### config.mk
export PLATFORM = ihp-sg13g2
export DESIGN_NAME = puf_chal_seq
export DESIGN_NICKNAME = d
export VERILOG_FILES = /design/src/rtl/puf_chal_seq.sv
export SDC_FILE = /design/constraint.sdc
export NUM_CORES = 1
export LEC_CHECK = 0
export ABC_AREA = 1
export BUFFER_PORTS_ARGS = -buffer_cell sg13g2_buf_2
export CAP_MARGIN = 20
export CORE_ASPECT_RATIO = 1.5
export CORE_MARGIN = 20
export CORE_UTILIZATION = 35
export DETAILED_ROUTE_END_ITERATION = 8
export GPL_TIMING_DRIVEN = 0
export SYNTH_ARGS = -nofsm -noshare
export SYNTH_HDL_FRONTEND = slang
export SYNTH_SLANG_ARGS = --single-unit
### constraint.sdc
create_clock -name clk -period 1 [get_ports clk]
set_input_delay 0.1 -clock clk [delete_from_list [all_inputs] [get_ports clk]]
set_output_delay 0.1 -clock clk [all_outputs]
set_load 0.02 [all_outputs]
### src/rtl/puf_chal_seq.sv
// puf_chal_seq: challenge sequencer and response collector for an RO-PUF core.
// Each run issues RESP_BITS challenges starting from a host seed. For each one
// it pulses eval_start and waits for eval_done, then shifts resp_bit into a word
// (first bit ends up in the MSB). The finished word is offered on a valid/ready
// handshake. A watchdog aborts a run whose core never answers.
// Optional build macro PUF_CHAL_LFSR_EN: challenges advance as a Fibonacci LFSR
// (x^8+x^6+x^5+x^4+1 for CHAL_W=8) and a zero seed is loaded as 1. Without the
// macro the challenge is a plain wrapping incrementer and seed 0 is legal.
module puf_chal_seq #(
  parameter int CHAL_W    = 8,
  parameter int RESP_BITS = 32,
  parameter int TIMEOUT   = 65535
) (
  input  logic                 clk,
  input  logic                 rst,
  input  logic                 start,
  input  logic [CHAL_W-1:0]    seed,
  output logic [CHAL_W-1:0]    chall,
  output logic                 eval_start,
  input  logic                 eval_done,
  input  logic                 resp_bit,
  output logic [RESP_BITS-1:0] resp_data,
  output logic                 resp_valid,
  input  logic                 resp_ready,
  output logic                 busy,
  output logic                 timeout_err
);

  localparam int CNT_W = $clog2(RESP_BITS + 1);
  localparam int WD_W  = $clog2(TIMEOUT + 1);

  typedef enum logic [1:0] {
    IDLE   = 2'd0,
    ISSUE  = 2'd1,
    WAIT   = 2'd2,
    OUTPUT = 2'd3
  } state_t;

  state_t                 state_q;
  logic [CHAL_W-1:0]      chall_q;
  logic [CNT_W-1:0]       bit_cnt_q;
  logic [WD_W-1:0]        wdog_q;
  logic [RESP_BITS-1:0]   shift_q;
  logic [RESP_BITS-1:0]   resp_data_q;
  logic                   eval_start_q;
  logic                   resp_valid_q;
  logic                   busy_q;
  logic                   timeout_err_q;

  logic [CHAL_W-1:0]      seed_ld_d;
  logic [CHAL_W-1:0]      chall_adv_d;
  logic [RESP_BITS-1:0]   shift_d;

  // First challenge of a run; the LFSR variant must never start from zero.
  function automatic logic [CHAL_W-1:0] chall_load(input logic [CHAL_W-1:0] s);
`ifdef PUF_CHAL_LFSR_EN
    return (s == '0) ? CHAL_W'(1) : s;
`else
    return s;
`endif
  endfunction

  // Next challenge after the current one has been evaluated.
  function automatic logic [CHAL_W-1:0] chall_next(input logic [CHAL_W-1:0] c);
`ifdef PUF_CHAL_LFSR_EN
    return {c[CHAL_W-2:0], c[CHAL_W-1] ^ c[CHAL_W-3] ^ c[CHAL_W-4] ^ c[CHAL_W-5]};
`else
    return c + CHAL_W'(1);
`endif
  endfunction

  assign seed_ld_d   = chall_load(seed);
  assign chall_adv_d = chall_next(chall_q);
  assign shift_d     = {shift_q[RESP_BITS-2:0], resp_bit};

  // Run sequencer: one FSM, all outputs registered.
  always_ff @(posedge clk or negedge rst) begin
    if (!rst) begin
      state_q       <= IDLE;
      chall_q       <= '0;
      bit_cnt_q     <= '0;
      wdog_q        <= '0;
      shift_q       <= '0;
      resp_data_q   <= '0;
      eval_start_q  <= 1'b0;
      resp_valid_q  <= 1'b0;
      busy_q        <= 1'b0;
      timeout_err_q <= 1'b0;
    end else begin
      eval_start_q <= 1'b0;
      case (state_q)
        IDLE: begin
          if (start) begin
            chall_q       <= seed_ld_d;
            bit_cnt_q     <= '0;
            shift_q       <= '0;
            timeout_err_q <= 1'b0;
            eval_start_q  <= 1'b1;
            busy_q        <= 1'b1;
            state_q       <= ISSUE;
          end
        end
        ISSUE: begin
          wdog_q  <= '0;
          state_q <= WAIT;
        end
        WAIT: begin
          if (eval_done) begin
            // A late answer on the timeout cycle still counts.
            shift_q   <= shift_d;
            bit_cnt_q <= bit_cnt_q + CNT_W'(1);
            if (bit_cnt_q == CNT_W'(RESP_BITS - 1)) begin
              resp_data_q  <= shift_d;
              resp_valid_q <= 1'b1;
              state_q      <= OUTPUT;
            end else begin
              chall_q      <= chall_adv_d;
              eval_start_q <= 1'b1;
              state_q      <= ISSUE;
            end
          end else if (wdog_q == WD_W'(TIMEOUT - 1)) begin
            // Abandon the run; resp_data keeps the last delivered word.
            timeout_err_q <= 1'b1;
            busy_q        <= 1'b0;
            state_q       <= IDLE;
          end else begin
            wdog_q <= wdog_q + WD_W'(1);
          end
        end
        OUTPUT: begin
          if (resp_ready) begin
            resp_valid_q <= 1'b0;
            busy_q       <= 1'b0;
            state_q      <= IDLE;
          end
        end
        default: begin
          state_q <= IDLE;
        end
      endcase
    end
  end

  assign chall       = chall_q;
  assign eval_start  = eval_start_q;
  assign resp_data   = resp_data_q;
  assign resp_valid  = resp_valid_q;
  assign busy        = busy_q;
  assign timeout_err = timeout_err_q;

endmodule

==> results.json, run 1 <==
{
  "status": "finished, violations left",
  "dieHeight_um": 227,
  "drtAntennaViolNets": 0,
  "synth_nets": 517,
  "crit_cells": 12,
  "drv_fanout": 1,
  "worstRegToRegCells": 12,
  "finalHoldViolCount": 0,
  "viasPerCell": 5.92,
  "grt_antenna_before_repair": 0,
  "most-common-layout-cells": "dfrbpq_1 (86), inv_1 (74), buf_2 (68), buf_1 (64), nand3_1 (49)",
  "wl_metal3_um": 7300,
  "gp_congestion": 0.523,
  "drcViolationCount": 0,
  "dr.pass1.iters": 6,
  "grt_pass1_wl_um": 28000,
  "nWellTaps": 0,
  "portBuffers": 57,
  "design_area_um2": 12100,
  "wl_per_cell_um": 27.2,
  "dieArea_um2": 37500,
  "gr-total-overflow": 0,
  "period_needed_ps": 1240,
  "slew_headroom": 0.901,
  "diodes": 0,
  "post-route-util": 0.537,
  "fillers": 1140,
  "wl_metal4_um": 731,
  "layout_setup_ws_ps": -238,
  "h-tree-depth": 4,
  "dr.first_iter.drc_count": 295,
  "leakage_nw": 784,
  "dr_total_vias": 4136,
  "cts_sinks": 99,
  "hpwl_um": 12200,
  "crit_fanout": 8,
  "syn_inst": 503,
  "dieWidth_um": 165,
  "rows": 48,
  "max_clock_freq_mhz": 808,
  "fin_setup_tns_ps": -15140,
  "clk_path_buf_depth": 2,
  "syn-cell-area_um2": 8200,
  "startpoint_type": "flop",
  "slowest_delay_ps": 190,
  "grt_max_degree": 17,
  "syn_area_per_cell_um2": 16.3,
  "violations": "max-fanout violations, negative setup slack",
  "critPathSlowestCell": "dfrbpq_2",
  "critPathBufInv": 4,
  "syn2layout_area_growth_pct": 47.7,
  "synth_seq_cells": 99,
  "wirelength_um": 19000,
  "max_cap_violations": 0,
  "worstPathRequired_ps": 1170,
  "metal2Wirelength_um": 10900,
  "slew_violations": 0,
  "cts_buffers": 17,
  "critical_path_class": "flop to flop",
  "arrival_ps": 1410,
  "setup-violations-final": 97,
  "finalCritPeriodShare": 1.24,
  "grt_setup_unrepaired": "yes",
  "crit_top_cell": "nor2_2",
  "end_kind": "flop",
  "layout_commonest_cell": "dfrbpq_1",
  "vdd_drop_max_mv": 16.6,
  "cts.clk_slew.worst_paths_ps": 30,
  "critPathTopFamily": "simple AND/OR/NAND/NOR gates",
  "power_density_nw_per_um2": 1190,
  "initial_utilization": 0.363,
  "postPlaceCellArea_um2": 9210,
  "tightest_slew_ps": 249,
  "cts_tree": "done",
  "holdCritPathClass": "input pin to flop",
  "core-area_um2": 22600,
  "seq_area_um2": 4870,
  "yosysUniqueCellTypes": 24,
  "final_nets": 702,
  "clk_latency_ps": 290,
  "grt_pass1_vias": 4167,
  "yosysWarningCount": 1,
  "cts_root_buffer": "buf_8",
  "worst_clock_skew_ps": 4.72,
  "yosysSeqAreaShare": 0.592,
  "stdcell_count": 699,
  "grt_usage": 0.0650,
  "multi_input_area_um2": 3090,
  "crit_chain": "nand2_2 -> nor2_2 -> nand2_2 -> nor2_2 -> nand2_2 -> nor2_2 -> buf_1 -> buf_2 -> buf_8 -> buf_16 -> nor2_2 -> a21oi_2",
  "hold_depth": 3,
  "dp_cells": 601,
  "layout-drive-gt1-share": 0.386,
  "ios": 58
}
through the flow:
stage / power (W) / hold slack, ps / setup slack [ps]
after floorplan: 0.00778 / 182 / -41.0
after global placement: 0.00849 / 263 / -559
after detailed placement: 0.00872 / 272 / -1030
after CTS: 0.0138 / 2.22 / -236
after global routing: 0.0149 / -4.46 / -326
final: 0.0144 / 4.59 / -238
kinds of logic (layout without fill, tap and decap cells):
family | Yosys count | in the layout | synth area share
flops | 99 | 99 | 0.592
xor+xnor | 4 | 4 | 0.00708
mux | 1 | 1 | 0.00221
compound gates | 104 | 104 | 0.116
buf+inv | 92 | 288 | 0.0835
simple gates | 203 | 203 | 0.199
worst min-delay path: cells and delay by family:
family	cells	cell delay [ps]
AO/OA/AOI/OAI	1	50
buffers and inverters	1	60
AND/OR/NAND/NOR	1	40
cell type report:
cell class	count	share of cell area
Sequential cell	99	0.403
Multi-Input combinational cell	312	0.255
Timing Repair Buffer	168	0.192
Clock buffer	17	0.0619
Buffer	21	0.0484
Inverter	69	0.0334
Clock inverter	13	0.00585
where the power goes:
group	switching, W	internal (W)	total (W)
Combinational	0.00205	0.00259	0.00464
Sequential	0.000223	0.00592	0.00615
Clock	0.00122	0.00243	0.00365
flip-flops by register name, indices dropped and copies added (netlist names):
register / cells
state_q: 2
busy: 1
resp_valid: 1
bit_cnt_q: 6
resp_data: 32
timeout_err: 1
wdog_q: 16
chall: 8
eval_start: 1
shift_q: 31
worst paths after layout:
check / from / to / slack (ps)
setup / recovery: bit_cnt_q[0] / resp_data[13] / -240
hold / removal: resp_bit / shift_q[0] / 5
setup reg to reg: bit_cnt_q[0] / resp_data[13] / -240
hold reg to reg: shift_q[24] / shift_q[25] / 290
max in group asynchronous: rst / resp_data[24] / 290
min in group asynchronous: rst / resp_data[3] / 140
synth_stat cells:
library cell / number / area share
nor2_2: 4 / 0.0053
a21oi_1: 54 / 0.060
xnor2_1: 4 / 0.0071
o21ai_1: 47 / 0.052
nand2b_1: 6 / 0.0066
a22oi_1: 2 / 0.0026
inv_2: 2 / 0.0018
nor3_1: 2 / 0.0022
buf_1: 6 / 0.0053
a21o_1: 1 / 0.0015
buf_2: 10 / 0.011
inv_1: 66 / 0.044
nand2_1: 74 / 0.066
nor2_1: 54 / 0.048
and2_1: 1 / 0.0011
nand3_1: 49 / 0.054
inv_4: 1 / 0.0013
mux2_1: 1 / 0.0022
nand2_2: 1 / 0.0013
buf_8: 7 / 0.020
nor3_2: 1 / 0.0020
nor2b_1: 6 / 0.0066
dfrbpq_1: 99 / 0.59
nand4_1: 5 / 0.0066
what timing repair did:
| item | CTS | global route |
|---|---|---|
| pin swaps | 25 | 32 |
| hold endpoints to repair | 2 | 0 |
| setup buffers | 52 | 27 |
| hold buffers | 2 | 0 |
| gates resized for setup | 155 | 98 |
| setup endpoints to repair | 99 | 98 |
routing by layer:
layer / vias to the layer above / global-route usage / part of all wire
Metal1: 2098 / - / -
Metal2: 1917 / 0.172 / 0.58
Metal4: 4 / 0 / 0.038
Metal3: 117 / 0.0959 / 0.38
Metal5: - / 0 / 0.0024
No activity file was read; power rests on OpenSTA's default activity.
==> run 2: changes to the inputs <==
--- a/config.mk
+++ b/config.mk
@@ -9,7 +9,7 @@
 export BUFFER_PORTS_ARGS = -buffer_cell sg13g2_buf_2
 export CAP_MARGIN = 20
 export CORE_ASPECT_RATIO = 1.5
-export CORE_MARGIN = 20
+export CORE_MARGIN = 35
 export CORE_UTILIZATION = 35
 export DETAILED_ROUTE_END_ITERATION = 8
 export GPL_TIMING_DRIVEN = 0
==> run 2 against run 1 <==
- the run still ends with max-fanout violations, negative setup slack unresolved
- via count up 2.1%
- count of clock-buffer cells in the layout is the same
- sequential power is essentially flat
- cell count is 2.3% higher
- register-to-register slack about the same
- design area rose by 1.2%
- clock skew rose by 1.8 ps
- first-iteration DRC count fell by 31%
- clock power about the same
- flip-flop and latch count is the same
- routed wire length grew 3.2%
- critical endpoint is now resp_data[12]
- non-clock buffer count is 16 higher
==> results.json, run 2 (synthesized netlist as in run 1, its figures left out) <==
{
  "grt_pass1_vias": 4264,
  "portBuffers": 57,
  "grt_pass1_wl_um": 29500,
  "clk_latency_ps": 300,
  "grt_antenna_before_repair": 0,
  "crit_chain": "inv_4 -> nor2_2 -> inv_4 -> buf_8 -> nor2_2 -> inv_4 -> nor2_2 -> buf_8 -> buf_16 -> buf_16 -> buf_16 -> buf_16 -> a21oi_2",
  "critPathTopFamily": "buffers and inverters",
  "worstPathRequired_ps": 1170,
  "wl_metal4_um": 634,
  "dieArea_um2": 50200,
  "slowest_delay_ps": 200,
  "diodes": 0,
  "post-route-util": 0.541,
  "wl_per_cell_um": 27.5,
  "setup-violations-final": 98,
  "critPathSlowestCell": "dfrbpq_2",
  "holdCritPathClass": "input pin to flop",
  "dr_total_vias": 4221,
  "most-common-layout-cells": "dfrbpq_1 (87), buf_2 (77), inv_1 (74), buf_1 (69)",
  "drtAntennaViolNets": 0,
  "finalCritPeriodShare": 1.24,
  "hold_depth": 3,
  "layout-drive-gt1-share": 0.382,
  "dr.pass1.iters": 4,
  "drv_fanout": 1,
  "cts_sinks": 99,
  "initial_utilization": 0.362,
  "wirelength_um": 19600,
  "slew_violations": 0,
  "viasPerCell": 5.90,
  "drcViolationCount": 0,
  "worst_clock_skew_ps": 6.52,
  "largest_reg_flops": 32,
  "postPlaceCellArea_um2": 9220,
  "cts.clk_slew.worst_paths_ps": 30,
  "dieHeight_um": 257,
  "worstRegToRegCells": 13,
  "whs_ps": 67.7,
  "power_density_nw_per_um2": 1160,
  "finalHoldViolCount": 0,
  "dr.first_iter.drc_count": 205,
  "cts_tree": "done",
  "totalPowerFinal_w": 0.0142,
  "post-place-ws_ps": -985,
  "cts_buffers": 17,
  "wl_metal3_um": 7610,
  "crit_top_cell": "buf_16",
  "grt_usage": 0.0509,
  "grt_max_degree": 17,
  "rows": 48,
  "vdd_drop_max_mv": 20.3,
  "critical_path_class": "flop to flop",
  "dieWidth_um": 195,
  "max_clock_freq_mhz": 804,
  "violations": "max-fanout violations, negative setup slack",
  "period_needed_ps": 1240,
  "top_layer": "Metal5",
  "leakage_nw": 766,
  "layout_commonest_cell": "dfrbpq_1",
  "gr-total-overflow": 0,
  "grt_setup_unrepaired": "yes",
  "tightest_slew_ps": 266,
  "arrival_ps": 1420,
  "ios": 58,
  "h-tree-depth": 4,
  "end_kind": "flop",
  "nWellTaps": 0,
  "design_area_um2": 12300,
  "clk_path_buf_depth": 2,
  "cts_root_buffer": "buf_8",
  "core-area_um2": 22600,
  "syn2layout_area_growth_pct": 49.5,
  "gp_congestion": 0.514,
  "crit_cells": 13,
  "max_cap_violations": 0,
  "layout_setup_ws_ps": -243,
  "status": "finished, violations left",
  "final_nets": 718,
  "slew_headroom": 0.894,
  "crit_fanout": 8,
  "metal2Wirelength_um": 11400,
  "critPathBufInv": 9,
  "hpwl_um": 12900,
  "startpoint_type": "flop"
}
[run 2: changes by cell type in the layout (fill, tap and decap cells not counted), sizes merged]
cell / delta
buf: +15
dlygate4sd3: +1
[run 2: what timing repair did]
item	4_1_cts	5_1_grt
hold endpoints to repair	4	0
gates resized for setup	188	64
setup buffers	80	29
pin swaps	29	41
endpoints found under the setup margin	127	134
hold buffers	3	0
[run 2: final cells by class]
| cell class | count | area, um2 |
|---|---|---|
| fillers | 1212 | 10400 |
| inverters | 69 | 405 |
| plain buffers | 22 | 615 |
| multi-input cells | 312 | 3100 |
| flip-flops and latches | 99 | 4870 |
| clock inverters | 13 | 70.8 |
| repair buffers | 183 | 2450 |
| clock buffers | 17 | 749 |
[run 2: worst paths after layout]
check,slack [ps],from,to
max in group asynchronous,80,rst,resp_data[12]
worst max-delay path,-240,state_q[1],resp_data[12]
worst max register to register,-240,state_q[1],resp_data[12]
min in group asynchronous,170,rst,wdog_q[7]
worst min register to register,290,shift_q[24],shift_q[25]
worst min-delay path,70,start,busy
[run 2: worst register-to-register path, stage delays in order (launching register included)]
cell and delay [ps]:
dfrbpq_2 200, inv_4 30, nor2_2 90, inv_4 40, buf_8 70, nor2_2 110, inv_4 60, nor2_2 90
buf_8 100, buf_16 80, buf_16 70, buf_16 70, buf_16 70, a21oi_2 50
[run 2: power by group]
group	switching (W)	internal [W]
sequential	0.000224	0.00592
clock	0.00122	0.00243
combinational	0.00203	0.00241
total	0.00347	0.0108
[run 2: layer usage]
| layer | GRT usage | vias to the layer above |
|---|---|---|
| Metal1 | - | 2133 |
| Metal2 | 0.138 | 1968 |
| Metal3 | 0.0723 | 118 |
| Metal4 | 0.000784 | 2 |
| Metal5 | 0 | - |
[run 2: metrics by stage]
step | TNS, ps | std cells
after floorplan | -1880 | 503
after global placement | -74140 | 560
after detailed placement | -87170 | 602
after CTS | -11380 | 703
after global routing | -24610 | 715
final | -16630 | 715
==> run 3: changes to the inputs <==
--- a/config.mk
+++ b/config.mk
@@ -10,9 +10,10 @@
 export CAP_MARGIN = 20
 export CORE_ASPECT_RATIO = 1.5
 export CORE_MARGIN = 35
-export CORE_UTILIZATION = 35
+export CORE_UTILIZATION = 52
 export DETAILED_ROUTE_END_ITERATION = 8
 export GPL_TIMING_DRIVEN = 0
+export PLACE_DENSITY = 0.78
 export SYNTH_ARGS = -nofsm -noshare
 export SYNTH_HDL_FRONTEND = slang
 export SYNTH_SLANG_ARGS = --single-unit
==> run 3 against run 2 <==
- highest routed layer is now Metal4
- critical endpoint is now resp_data[8]
- clock skew grew 1.2 ps
- critical path type unchanged
- fmax shrank 6.2%
- critical path depth is the same
- the flow still finishes with violations (max-fanout violations, negative setup slack)
- first-iteration DRC count grew 110%
==> results.json, run 3 (synthesized netlist as in run 1, its figures left out) <==
{
  "startpoint_type": "flop",
  "wirelength_um": 24500,
  "portBuffers": 57,
  "dieArea_um2": 38600,
  "internal_power_w": 0.0111,
  "period_needed_ps": 1320,
  "cts_sinks": 99,
  "clk_latency_ps": 300,
  "core-area_um2": 15100,
  "dr.pass1.iters": 4,
  "end_kind": "flop",
  "switching_share": 0.255,
  "power_density_nw_per_um2": 1190,
  "vdd_drop_max_mv": 27.4,
  "hpwl_um": 12500,
  "power.share.combinational": 0.333,
  "slew_violations": 0,
  "pwr-share-clk": 0.251,
  "dr.first_iter.drc_count": 429,
  "power_frac_seq": 0.416,
  "seq_area_um2": 4880,
  "cts_root_buffer": "buf_8",
  "most-common-layout-cells": "dfrbpq_1 (83), buf_1 (75), buf_2 (73), inv_1 (70), nand3_1 (49)",
  "nWellTaps": 0,
  "cts_buffers": 17,
  "worstPathRequired_ps": 1180,
  "setup-violations-final": 97,
  "max_clock_freq_mhz": 755,
  "gr-total-overflow": 0,
  "design_area_um2": 12400,
  "drtAntennaViolNets": 0,
  "clk_path_buf_depth": 2,
  "cts.clk_slew.worst_paths_ps": 30,
  "drcViolationCount": 0,
  "diodes": 0,
  "grt_use_metal4": 0.00370,
  "layout_commonest_cell": "dfrbpq_1",
  "grt_usage": 0.0752,
  "dieWidth_um": 173,
  "grt_pass1_vias": 4551,
  "ios": 58,
  "slew_headroom": 0.889,
  "tightest_slew_ps": 279,
  "grt_antenna_before_repair": 0,
  "finalHoldViolCount": 0,
  "layout-drive-gt1-share": 0.394,
  "violations": "max-fanout violations, negative setup slack",
  "max_cap_violations": 0,
  "grt_setup_unrepaired": "yes",
  "grt-busiest-layer": "Metal2",
  "multi_input_area_um2": 3100,
  "drv_fanout": 1,
  "holdCritPathClass": "input pin to flop",
  "slowest_delay_ps": 200,
  "arrival_ps": 1510,
  "grt_max_degree": 17,
  "p_sw_w": 0.00378,
  "critPathBufInv": 9,
  "initial_utilization": 0.544,
  "largest_reg_flops": 32,
  "dr_total_vias": 4875,
  "wl_per_cell_um": 33.9,
  "crit_chain": "inv_4 -> nor2_2 -> inv_4 -> nor2_2 -> inv_4 -> buf_1 -> nor2_2 -> buf_8 -> buf_16 -> buf_16 -> buf_16 -> buf_1 -> a21oi_2",
  "fin_setup_tns_ps": -20340,
  "syn2layout_area_growth_pct": 51.8,
  "gp_congestion": 0.517,
  "crit_fanout": 8,
  "cts_tree": "done",
  "critical_path_class": "flop to flop",
  "final_nets": 726,
  "grt_pass1_wl_um": 32700,
  "layout_setup_ws_ps": -325,
  "rows": 39,
  "post-route-util": 0.826,
  "viasPerCell": 6.74,
  "critPathTopFamily": "buffers and inverters",
  "finalCritPeriodShare": 1.32,
  "h-tree-depth": 4,
  "status": "finished, violations left",
  "use_metal2": 0.202,
  "postPlaceCellArea_um2": 9210,
  "dieHeight_um": 224,
  "leakage_nw": 322,
  "fillers": 439,
  "worst_clock_skew_ps": 7.68,
  "critPathSlowestCell": "dfrbpq_2",
  "use_metal3": 0.104
}
run 3: metal layers:
layer   up-vias  wire length [um]
Metal2     2380             13200
Metal3      346              8910
Metal4        0              2410
Metal5        -                 0
Metal1     2149                 -
run 3: layout make-up:
class | count | share of cell area
Inverter | 69 | 0.0343
Buffer | 21 | 0.0487
Clock buffer | 17 | 0.0602
Clock inverter | 13 | 0.00569
Sequential cell | 99 | 0.392
Multi-Input combinational cell | 312 | 0.249
Timing Repair Buffer | 192 | 0.210
run 3: timing repair:
action,in CTS,in global routing
gates resized for setup,190,76
setup buffers,73,37
hold buffers,3,0
endpoints found under the hold margin,3,0
setup endpoints to repair,99,99
pin swaps,32,36
run 3: stage by stage:
stage	hold WS (ps)	total power (W)	std cells	setup slack [ps]
6_report	51.4	0.0148	723	-325
5_1_grt	36.3	0.0153	723	-395
4_1_cts	28.3	0.0138	703	-186
3_5_place_dp	268	0.00870	601	-976
3_3_place_gp	264	0.00846	560	-539
2_1_floorplan	182	0.00778	503	-41.0
run 3: worst min-delay path: cells and delay by family:
kind	cells	cell delay [ps]
compound gates	2	160
buf+inv	1	60
run 3: path summary, 6_finish.rpt:
path | startpoint | to | slack, ps | cells past startpoint
setup / recovery | state_q[1] | resp_data[8] | -320 | 13
hold / removal | seed[6] | chall[6] | 50 | 3
setup reg to reg | state_q[1] | resp_data[8] | -320 | 13
hold reg to reg | chall[2] | chall[2] | 290 | 2
max in group asynchronous | rst | shift_q[12] | 150 | 4
min in group asynchronous | rst | wdog_q[4] | 210 | 2
run 3: power by group through the flow:
stage | combinational (W) | sequential (W) | clock (W)
after detailed placement | 0.00255 | 0.00615 | 0
after global placement | 0.00232 | 0.00614 | 0
after floorplan | 0.00152 | 0.00626 | 0
after CTS | 0.00404 | 0.00612 | 0.00367
after global routing | 0.00519 | 0.00620 | 0.00387
final | 0.00494 | 0.00616 | 0.00372
